[src/rtl/mmio_uart_tx.sv]
// mmio_uart_tx: memory-mapped UART transmitter. Core stores are queued in a
// small FIFO and serialised as 8N1 frames (start, 8 data bits LSB first, stop).
// tx_out is registered from the FSM state, so the line lags the state by one
// cycle. Fixed latency from an accepted byte (empty FIFO, IDLE) to the start
// bit on the line is 2 cycles.
module mmio_uart_tx #(
  parameter int CLK_HZ     = 100_000_000,
  parameter int BAUD       = 115200,
  parameter int FIFO_DEPTH = 8
) (
  input  logic                          clk_in,
  input  logic                          rst_in,
  input  logic                          wr_valid_in,
  input  logic [7:0]                    wr_data_in,
  output logic                          wr_ready_out,
  output logic                          tx_out,
  output logic                          busy_out,
  output logic [$clog2(FIFO_DEPTH):0]   fifo_count_out
);

  localparam int CLKS_PER_BIT = CLK_HZ / BAUD;
  localparam int TW           = (CLKS_PER_BIT > 1) ? $clog2(CLKS_PER_BIT) : 1;
  localparam int AW           = (FIFO_DEPTH > 1) ? $clog2(FIFO_DEPTH) : 1;
  localparam int CW           = AW + 1;

  localparam logic [TW-1:0] LAST_TICK = TW'(CLKS_PER_BIT - 1);
  localparam logic [CW-1:0] DEPTH_C   = CW'(FIFO_DEPTH);

  localparam logic [1:0] S_IDLE  = 2'd0;
  localparam logic [1:0] S_START = 2'd1;
  localparam logic [1:0] S_DATA  = 2'd2;
  localparam logic [1:0] S_STOP  = 2'd3;

  logic [7:0]    fifo_mem [FIFO_DEPTH];
  logic [AW-1:0] wr_ptr;
  logic [AW-1:0] rd_ptr;
  logic [CW-1:0] count;

  logic [1:0]    state;
  logic [TW-1:0] timer;
  logic [2:0]    bit_idx;
  logic [7:0]    shift;
  logic          line_active;

  logic          push;
  logic          pop;
  logic          last_tick;
  logic          fifo_empty;

  // Acceptance depends only on the registered count, so a pop in the same
  // cycle never lets a full FIFO take another byte.
  assign wr_ready_out   = (count < DEPTH_C);
  assign fifo_count_out = count;
  assign fifo_empty     = (count == '0);
  assign last_tick      = (timer == LAST_TICK);
  assign push           = wr_valid_in && wr_ready_out;
  assign pop            = !fifo_empty &&
                          ((state == S_IDLE) || ((state == S_STOP) && last_tick));

  // line_active covers the extra cycle the registered line needs to finish
  // the stop bit after the FSM has already returned to IDLE.
  assign busy_out = (state != S_IDLE) || !fifo_empty || line_active;

  // FIFO storage; contents need no reset because the pointers are cleared.
  always_ff @(posedge clk_in) begin
    if (push) begin
      fifo_mem[wr_ptr] <= wr_data_in;
    end
  end

  // FIFO pointers and occupancy; pointers wrap naturally at the power-of-two depth.
  always_ff @(posedge clk_in or posedge rst_in) begin
    if (rst_in) begin
      wr_ptr <= '0;
      rd_ptr <= '0;
      count  <= '0;
    end else begin
      if (push) begin
        wr_ptr <= wr_ptr + AW'(1);
      end
      if (pop) begin
        rd_ptr <= rd_ptr + AW'(1);
      end
      case ({push, pop})
        2'b10:   count <= count + CW'(1);
        2'b01:   count <= count - CW'(1);
        default: count <= count;
      endcase
    end
  end

  // Frame sequencer: IDLE -> START -> DATA x8 -> STOP, chaining frames with no gap.
  always_ff @(posedge clk_in or posedge rst_in) begin
    if (rst_in) begin
      state   <= S_IDLE;
      timer   <= '0;
      bit_idx <= '0;
      shift   <= '0;
    end else begin
      case (state)
        S_IDLE: begin
          timer   <= '0;
          bit_idx <= '0;
          if (pop) begin
            shift <= fifo_mem[rd_ptr];
            state <= S_START;
          end
        end
        S_START: begin
          if (last_tick) begin
            timer   <= '0;
            bit_idx <= '0;
            state   <= S_DATA;
          end else begin
            timer <= timer + TW'(1);
          end
        end
        S_DATA: begin
          if (last_tick) begin
            timer <= '0;
            if (bit_idx == 3'd7) begin
              bit_idx <= '0;
              state   <= S_STOP;
            end else begin
              bit_idx <= bit_idx + 3'd1;
            end
          end else begin
            timer <= timer + TW'(1);
          end
        end
        S_STOP: begin
          if (last_tick) begin
            timer   <= '0;
            bit_idx <= '0;
            if (pop) begin
              shift <= fifo_mem[rd_ptr];
              state <= S_START;
            end else begin
              state <= S_IDLE;
            end
          end else begin
            timer <= timer + TW'(1);
          end
        end
        default: begin
          state   <= S_IDLE;
          timer   <= '0;
          bit_idx <= '0;
        end
      endcase
    end
  end

  // Registered serial line driven from the current state; idle and stop are high.
  always_ff @(posedge clk_in or posedge rst_in) begin
    if (rst_in) begin
      tx_out      <= 1'b1;
      line_active <= 1'b0;
    end else begin
      line_active <= (state != S_IDLE);
      case (state)
        S_START: tx_out <= 1'b0;
        S_DATA:  tx_out <= shift[bit_idx];
        default: tx_out <= 1'b1;
      endcase
    end
  end

endmodule

[config.mk]
export PLATFORM = ihp-sg13g2
export DESIGN_NAME = mmio_uart_tx
export DESIGN_NICKNAME = d
export VERILOG_FILES = /design/src/rtl/mmio_uart_tx.sv
export SDC_FILE = /design/constraint.sdc
export NUM_CORES = 1
export LEC_CHECK = 0
export ABC_AREA = 0
export BUFFER_PORTS_ARGS = -buffer_cell sg13g2_buf_2
export CORE_MARGIN = 25
export CORE_UTILIZATION = 25
export CTS_BUF_LIST = sg13g2_buf_8
export DETAILED_ROUTE_END_ITERATION = 6
export GPL_ROUTABILITY_DRIVEN = 0
export PLACE_DENSITY = 0.43
export SLEW_MARGIN = 20
export SYNTH_ARGS = -nofsm -noshare
export SYNTH_HDL_FRONTEND = slang
export SYNTH_SLANG_ARGS = --single-unit
[constraint.sdc]
create_clock -name clk_in -period 2.5 [get_ports clk_in]
set_input_delay 0.375 -clock clk_in [delete_from_list [all_inputs] [get_ports clk_in]]
set_output_delay 0.375 -clock clk_in [all_outputs]
set_load 0.01 [all_outputs]
==> results by group, run 1 <==
Floorplan
  – Width of the chip: 236 um
  – Tap Cells: 0
  – Die area: 55900 sq um
  – I/O pins: 18
  – Starting Density: 0.258
  – Core box area: 33700 sq um
  – Die height: 236 um
  – Num rows: 48

Status
  – Failing checks: fanout limit
  – Status: finished, violations left

Power
  – Pwr Density: 468 nW/um^2
  – Lkg Pwr: 1560 nW
  – Pwr Total: 4.43 mW
  – Max VDD drop: 2800 uV

Global route
  – Total global routing overflow: 0
  – Vias in the first global route: 3066
  – Initial antenna violation count: 0
  – Tot GR Track Use: 0.0356
  – First-pass GRT wire length: 21800 um
  – Largest net degree at the start of global routing: 17

Finish
  – Reg area: 4850 sq um
  – Synth-to-Final Area Change: 9.07%
  – Fin area: 9470 sq um
  – ANT cells: 0
  – FILL cells: 2231
  – Layout Nets: 470
  – Multi-input gate area: 3290 sq um
  – Share of layout cells above drive strength 1: 0.0894

Critical path
  – CP startpoint: fifo_count_out[2]$_DFFE_PP0P_
  – R2R depth: 6
  – Worst Setup Path Type: flip-flop to output pin
  – RR Endpoint: shift[3]$_DFFE_PP0P_
  – Crit end category: output pin
  – WP data required: 2.12 ns
  – Crit Path Max Fanout: 7
  – Crit path to: busy_out
  – WP data arrival: 1.10 ns
  – Critical Path Source Type: flip-flop
  – Reg-to-Reg Start: state[0]$_DFFE_PP0P_
  – Worst reg2reg setup slack: 1.09 ns

Synthesis
  – Warnings from Yosys: 1
  – Cell Area, Synth: 8680 sq um
  – Post-synthesis register bit count: 99
  – Synth area leader: dfrbpq_1
  – Syn Inst Count: 372
  – Ranking of synthesized cells by area: dfrbpq_1 56%, mux2_1 14%, mux4_1 7.9%, buf_8 2.4%, nor2_1 2.2%
  – Syn Area/Cell: 23.3 sq um
  – Top FF cell, synth: dfrbpq_1
  – Synth top area share: 0.559
  – Unique cell type count in the Yosys netlist: 36
  – Register area share after synthesis: 0.559

CTS
  – Post-CTS Setup Bufs: 0
  – # hold bufs at CTS: 0
  – Buffer depth of the longest clock path: 2
  – Clock slew seen by the registers of the worst setup and hold paths: 0.03 ns
  – Clock Latency Late Sink: 0.24 ns
  – Post-CTS resize count: 0
  – CTS tree: done
  – CTS root buf: buf_8
  – Num Clock Sinks: 99
  – CTS buffer count: 17
  – H-tree levels: 4

Route
  – DRC viols: 0
  – Metal3 wire len: 6570 um
  – DR WL Metal4: 19 um
  – Vias: 2828
  – Routed WL: 14000 um
  – Metal2 wire length: 7430 um
  – ANT nets after route: 0
  – Wire length per cell: 29.8 um
  – Drt first pass iters: 4
  – Vias/cell: 6.02
  – Iter 0 DRT Violations: 85

STA
  – Final worst path period share: 0.589
  – Final setup TNS: 0 ns
  – Rel. slew slack: 0.779
  – Fmax: 679 MHz
  – Pins over their fanout limit: 1
  – Fin. max-slew vios: 0
  – Min cycle time layout: 1.47 ns
  – Worst Tran Pin Value: 0.555 ns
  – Final Hold Viols: 0
  – RSZ-0062 raised after global routing: false
  – Skew final: 0.0134 ns
  – # setup viols final: 0

Place
  – Detailed Place HPWL: 10100 um
  – DP Area: 9000 sq um
  – IO buf count: 17

Min path
  – Class of the worst hold path: flip-flop to flip-flop
  – HP Start: shift[7]$_DFFE_PP0P_

Job
  – Max-cap viol count: 0
state kept, by name (all words and copies together) (netlist names):
| name | count |
|---|---|
| fifo_mem | 64 |
| fifo_count_out | 4 |
| shift | 8 |
| tx_out | 1 |
| wr_ptr | 3 |
| state | 2 |
| timer | 10 |
| line_active | 1 |
| rd_ptr | 3 |
| bit_idx | 3 |
worst min-delay path by stage:
stage	end	cells after the start
floorplan	shift[1]$_DFFE_PP0P_	2
global placement	shift[7]$_DFFE_PP0P_	2
detailed placement	shift[2]$_DFFE_PP0P_	2
CTS	shift[2]$_DFFE_PP0P_	2
global route	shift[1]$_DFFE_PP0P_	2
finish	shift[7]$_DFFE_PP0P_	2
worst max-delay path: stages (launching register included):
cell      delay, ns
dfrbpq_1       0.24
nor4_1         0.35
nand3b_1       0.16
buf_2          0.12
metrics by stage:
stage | setup WS (ns) | hold slack [ns] | util | std cells
final | 1.03 | 0.308 | 0.281 | 470
after global routing | 0.894 | 0.331 | 0.281 | 470
after CTS | 0.962 | 0.310 | 0.281 | 470
after detailed placement | 0.787 | 0.298 | 0.267 | 440
after global placement | 0.852 | 0.302 | 0.267 | 440
after floorplan | 1.31 | 0.281 | - | 435
final cells by class:
cell class | count | area share
clock inverters | 13 | 0.00747
multi-input cells | 226 | 0.348
repair buffers | 42 | 0.0356
tie cells | 64 | 0.0491
flip-flops and latches | 99 | 0.512
clock buffers | 17 | 0.0424
inverters | 9 | 0.00537
where the power goes:
group	switching, mW	total [mW]	internal [mW]
clock	0.415	0.928	0.512
combinational	0.206	0.574	0.368
sequential	0.173	2.93	2.76
kinds of logic (layout without fill, tap and decap cells):
logic type | Yosys count | after routing | share of synthesized area
AO/OA/AOI/OAI | 34 | 34 | 0.0382
flip-flops | 99 | 99 | 0.559
buffers and inverters | 46 | 81 | 0.0610
multiplexers | 83 | 83 | 0.215
XOR/XNOR | 19 | 19 | 0.0318
AND/OR/NAND/NOR | 90 | 90 | 0.0945
other | 1 | 64 | 0.000836
per-layer routing:
| layer | vias to the layer above | GRT usage | part of all wire |
|---|---|---|---|
| Metal5 | - | 0 | 0 |
| Metal4 | 0 | 0 | 0.0014 |
| Metal3 | 8 | 0.0608 | 0.47 |
| Metal2 | 1296 | 0.0839 | 0.53 |
| Metal1 | 1524 | - | - |
synth_stat cells, types with 5 or more instances:
library cell	n
buf_8	9
dfrbpq_1	99
a22oi_1	5
nand2_1	9
mux4_1	18
a21oi_1	20
inv_1	8
and2_1	6
nand4_1	5
xnor2_1	12
o21ai_1	6
buf_1	19
nor3_1	5
nor2_1	26
buf_2	6
xor2_1	7
nand3_1	9
nor2b_1	11
mux2_1	65
placed cells by master (no fill, tap or decap):
| master | synthesis | layout |
|---|---|---|
| mux4_1 | 18 | 18 |
| nand2_1 | 9 | 9 |
| buf_8 | 9 | 17 |
| nor2b_1 | 11 | 11 |
| nand2_2 | 1 | 1 |
| nor3_1 | 5 | 5 |
| dfrbpq_1 | 99 | 99 |
| tiehi | 1 | 64 |
| inv_1 | 8 | 21 |
| mux2_1 | 65 | 65 |
| inv_2 | 1 | 1 |
| xor2_1 | 7 | 7 |
| or2_1 | 1 | 1 |
| buf_2 | 6 | 18 |
| a21oi_2 | 1 | 1 |
| and3_1 | 1 | 1 |
| a21oi_1 | 20 | 20 |
| nand4_1 | 5 | 5 |
| and2_1 | 6 | 6 |
| nor2_1 | 26 | 26 |
| nand3_1 | 9 | 9 |
| nand2b_1 | 2 | 2 |
| buf_1 | 19 | 24 |
| nor4_1 | 3 | 3 |
| o21ai_1 | 6 | 6 |
| or4_1 | 2 | 2 |
| nor2b_2 | 2 | 2 |
| and4_1 | 4 | 4 |
| nor2_2 | 2 | 2 |
| nand3b_1 | 1 | 1 |
| a221oi_1 | 1 | 1 |
| a22oi_1 | 5 | 5 |
| xnor2_1 | 12 | 12 |
| a21o_1 | 1 | 1 |
Power figures use the tool's default switching activity.
==> inputs of run 2 (changes only) <==
clock period = 1.5 ns   (was 2.5 ns; I/O delays follow)
==> run 2 against run 1 <==
Against the previous run: the flow still finishes with violations (fanout limit); highest routed layer unchanged; combinational power grew 66%; largest cell class unchanged; worst setup slack worse by 0.83 ns; largest power group unchanged; first-iteration DRC count is 3.5% higher; count of clock-buffer cells in the layout unchanged; register-to-register slack worse by 0.86 ns; total power rose by 66%; design area up 1.6%; hold slack got worse by 0.067 ns; wire length rose by 0.43%; flip-flop and latch count unchanged; global-route usage decreased by 0.071 points; clock skew shrank 0.0053 ns.
==> results by group, run 2 (synthesized netlist as in run 1, its figures left out) <==
Finish
  – Synth-to-Final Area Change: 10.8% (was 9.07%)
  – Commonest non-fill, non-tap cells in the layout: 99 x dfrbpq_1, 65 x mux2_1, 64 x tiehi, 29 x buf_2, 26 x nor2_1 (was 99 x dfrbpq_1, 65 x mux2_1, 64 x tiehi, 26 x nor2_1, 24 x buf_1)
  – Final Core Density: 0.285 (was 0.281)
  – ANT cells: 0 (unchanged)
  – Max reg flops: 64 (unchanged)
  – Top reg by flops: fifo_mem (unchanged)
  – Largest regs: fifo_mem: 64 flops, timer: 10 flops, shift: 8 flops (unchanged)
  – Most common cell after layout, fill and taps aside: dfrbpq_1 (unchanged)
  – Non-Filler Instances: 481 (was 470)
  – Share of layout cells above drive strength 1: 0.119 (was 0.0894)
  – Layout Nets: 481 (was 470)

Global route
  – Global Route Metal3 Usage: 0.0596 (was 0.0608)
  – First-pass GRT wire length: 21500 um (was 21800 um)
  – Vias in the first global route: 3075 (was 3066)
  – Grt Metal2 use: 0.0822 (was 0.0839)
  – Initial antenna violation count: 0 (unchanged)
  – Busiest grt layer: Metal2 (unchanged)
  – Total global routing overflow: 0 (unchanged)
  – Tot GR Track Use: 0.0349 (was 0.0356)
  – Metal4 Use GR: 0 (unchanged)
  – Largest net degree at the start of global routing: 17 (unchanged)

Min path
  – Hold Crit Endpoint: fifo_mem[3][3]$_DFFE_PP_ (was shift[7]$_DFFE_PP0P_)
  – HP Start: wr_data_in[3] (was shift[7]$_DFFE_PP0P_)
  – Class of the worst hold path: input port to flip-flop (was flip-flop to flip-flop)
  – Hold path depth: 2 (unchanged)

Critical path
  – Worst Path Buf+Inv: 3 (was 1)
  – R2R depth: 6 (unchanged)
  – Slowest CP cell: dfrbpq_1 (was nor4_1)
  – Critical Path Source Type: flip-flop (unchanged)
  – WP data arrival: 1.08 ns (was 1.10 ns)
  – Crit end category: output pin (unchanged)
  – Worst reg2reg setup slack: 0.23 ns (was 1.09 ns)
  – Crit Path Max Fanout: 8 (was 7)
  – Reg-to-Reg Start: timer[1]$_DFF_PP0_ (was state[0]$_DFFE_PP0P_)
  – RR Endpoint: fifo_count_out[1]$_DFFE_PP0P_ (was shift[3]$_DFFE_PP0P_)
  – Cell mode on critical path: buf_1
  – Dominant delay contributor by cell family on the critical path: buffers and inverters (was simple AND/OR/NAND/NOR gates)
  – WP data required: 1.27 ns (was 2.12 ns)
  – Worst Setup Path Type: flip-flop to output pin (unchanged)
  – Cell chain of the critical path: buf_1, nor2_2, buf_1, nand3b_1, buf_2 (was nor4_1, nand3b_1, buf_2)
  – CP peak stage delay: 0.18 ns (was 0.35 ns)

STA
  – Min cycle time layout: 1.31 ns
  – Skew final: 0.00811 ns (was 0.0134 ns)
  – Final worst path period share: 0.871
  – Rel. slew slack: 0.904 (was 0.779)
  – Final setup TNS: 0 ns (unchanged)
  – Pins over their fanout limit: 1 (unchanged)
  – Worst Tran Pin Value: 0.240 ns (was 0.555 ns)
  – RSZ-0062 raised after global routing: false (unchanged)
  – Fin. max-slew vios: 0 (unchanged)
  – Fmax: 766 MHz
  – Final Hold Viols: 0 (unchanged)
  – # setup viols final: 0 (unchanged)

CTS
  – Clock Latency Late Sink: 0.24 ns (about the same)
  – Clock slew seen by the registers of the worst setup and hold paths: 0.03 ns (about the same)
  – CTS buffer count: 17 (unchanged)
  – CTS tree: done (unchanged)
  – Post-CTS Setup Bufs: 0 (unchanged)
  – Num Clock Sinks: 99 (unchanged)
  – Buffer depth of the longest clock path: 2 (unchanged)
  – CTS root buf: buf_8 (unchanged)
  – H-tree levels: 4 (unchanged)

Route
  – Vias: 2864 (was 2828)
  – Iter 0 DRT Violations: 88 (was 85)
  – Metal2 wire length: 7420 um (was 7430 um)
  – Metal3 wire len: 6580 um (was 6570 um)
  – Drt first pass iters: 4 (unchanged)
  – DRC viols: 0 (unchanged)
  – Wire length per cell: 29.3 um (was 29.8 um)
  – ANT nets after route: 0 (unchanged)
  – DR WL Metal4: 85 um (was 19 um)
  – Vias/cell: 5.95 (was 6.02)
  – Routed WL: 14100 um (was 14000 um)

Power
  – Pwr Density: 768 nW/um^2 (was 468 nW/um^2)
  – Lkg Pwr: 1540 nW (was 1560 nW)
  – Pwr Total: 7.38 mW (was 4.43 mW)
  – Max VDD drop: 4090 uV (was 2800 uV)

Floorplan
  – Die area: 55900 sq um (unchanged)
  – Width of the chip: 236 um (unchanged)
  – Starting Density: 0.258 (unchanged)
  – Tap Cells: 0 (unchanged)
  – Die height: 236 um (unchanged)
  – Num rows: 48 (unchanged)
  – I/O pins: 18 (unchanged)
  – Core box area: 33700 sq um (unchanged)

Status
  – Failing checks: fanout limit (unchanged)
  – Status: finished, violations left (unchanged)

Place
  – IO buf count: 17 (unchanged)
  – Detailed Place HPWL: 10000 um (was 10100 um)
  – Inst Count DP: 451 (was 440)

Job
  – Max-cap viol count: 0 (unchanged)
-- run 2: cell count changes in the layout (fill, tap and decap cells not counted), sizes merged --
cell and change:
buf +11
-- run 2: routing by layer --
metal | vias up | part of all wire
Metal4 | 0 | 0.0060
Metal2 | 1303 | 0.53
Metal1 | 1541 | -
Metal5 | - | 0
Metal3 | 20 | 0.47
-- run 2: timing repair --
item                                    CTS  global route
hold buffers                              0             0
endpoints found under the setup margin    0             1
resized for setup                         0             1
-- run 2: power breakdown --
| group | internal [mW] | total [mW] | switching [mW] |
|---|---|---|---|
| clock | 0.853 | 1.53 | 0.678 |
| sequential | 4.60 | 4.90 | 0.298 |
| combinational | 0.617 | 0.952 | 0.335 |
| total | 6.07 | 7.38 | 1.31 |
-- run 2: final cells by class --
class / instances / area [sq um]
Clock buffer: 17 / 401
Clock inverter: 13 / 70.8
Multi-Input combinational cell: 226 / 3300
Sequential cell: 99 / 4850
Timing Repair Buffer: 53 / 477
Fill cell: 2243 / 24100
Inverter: 9 / 50.8
Tie cell: 64 / 464
-- run 2: worst max path at each step --
stage                                        from                  endpoint  slack (ns)  cells after the start
floorplan                    state[1]$_DFFE_PP0P_     rd_ptr[1]$_DFFE_PP0P_        0.43                      7
global placement                      wr_valid_in  fifo_mem[1][5]$_DFFE_PP_        0.21                      6
detailed placement                    wr_valid_in  fifo_mem[1][0]$_DFFE_PP_        0.18                      6
CTS                 fifo_count_out[2]$_DFFE_PP0P_                  busy_out        0.07                      4
global route                 state[1]$_DFFE_PP0P_                  busy_out        0.07                      5
finish                       state[1]$_DFFE_PP0P_                  busy_out        0.19                      5
-- run 2: through the flow --
step,instance area [sq um],hold slack (ns),setup WS [ns]
after global routing,9620,0.220,0.0681
final,9620,0.241,0.194
after CTS,9610,0.227,0.0703
after global placement,9140,0.296,0.207
after detailed placement,9140,0.298,0.179
after floorplan,9140,0.281,0.429
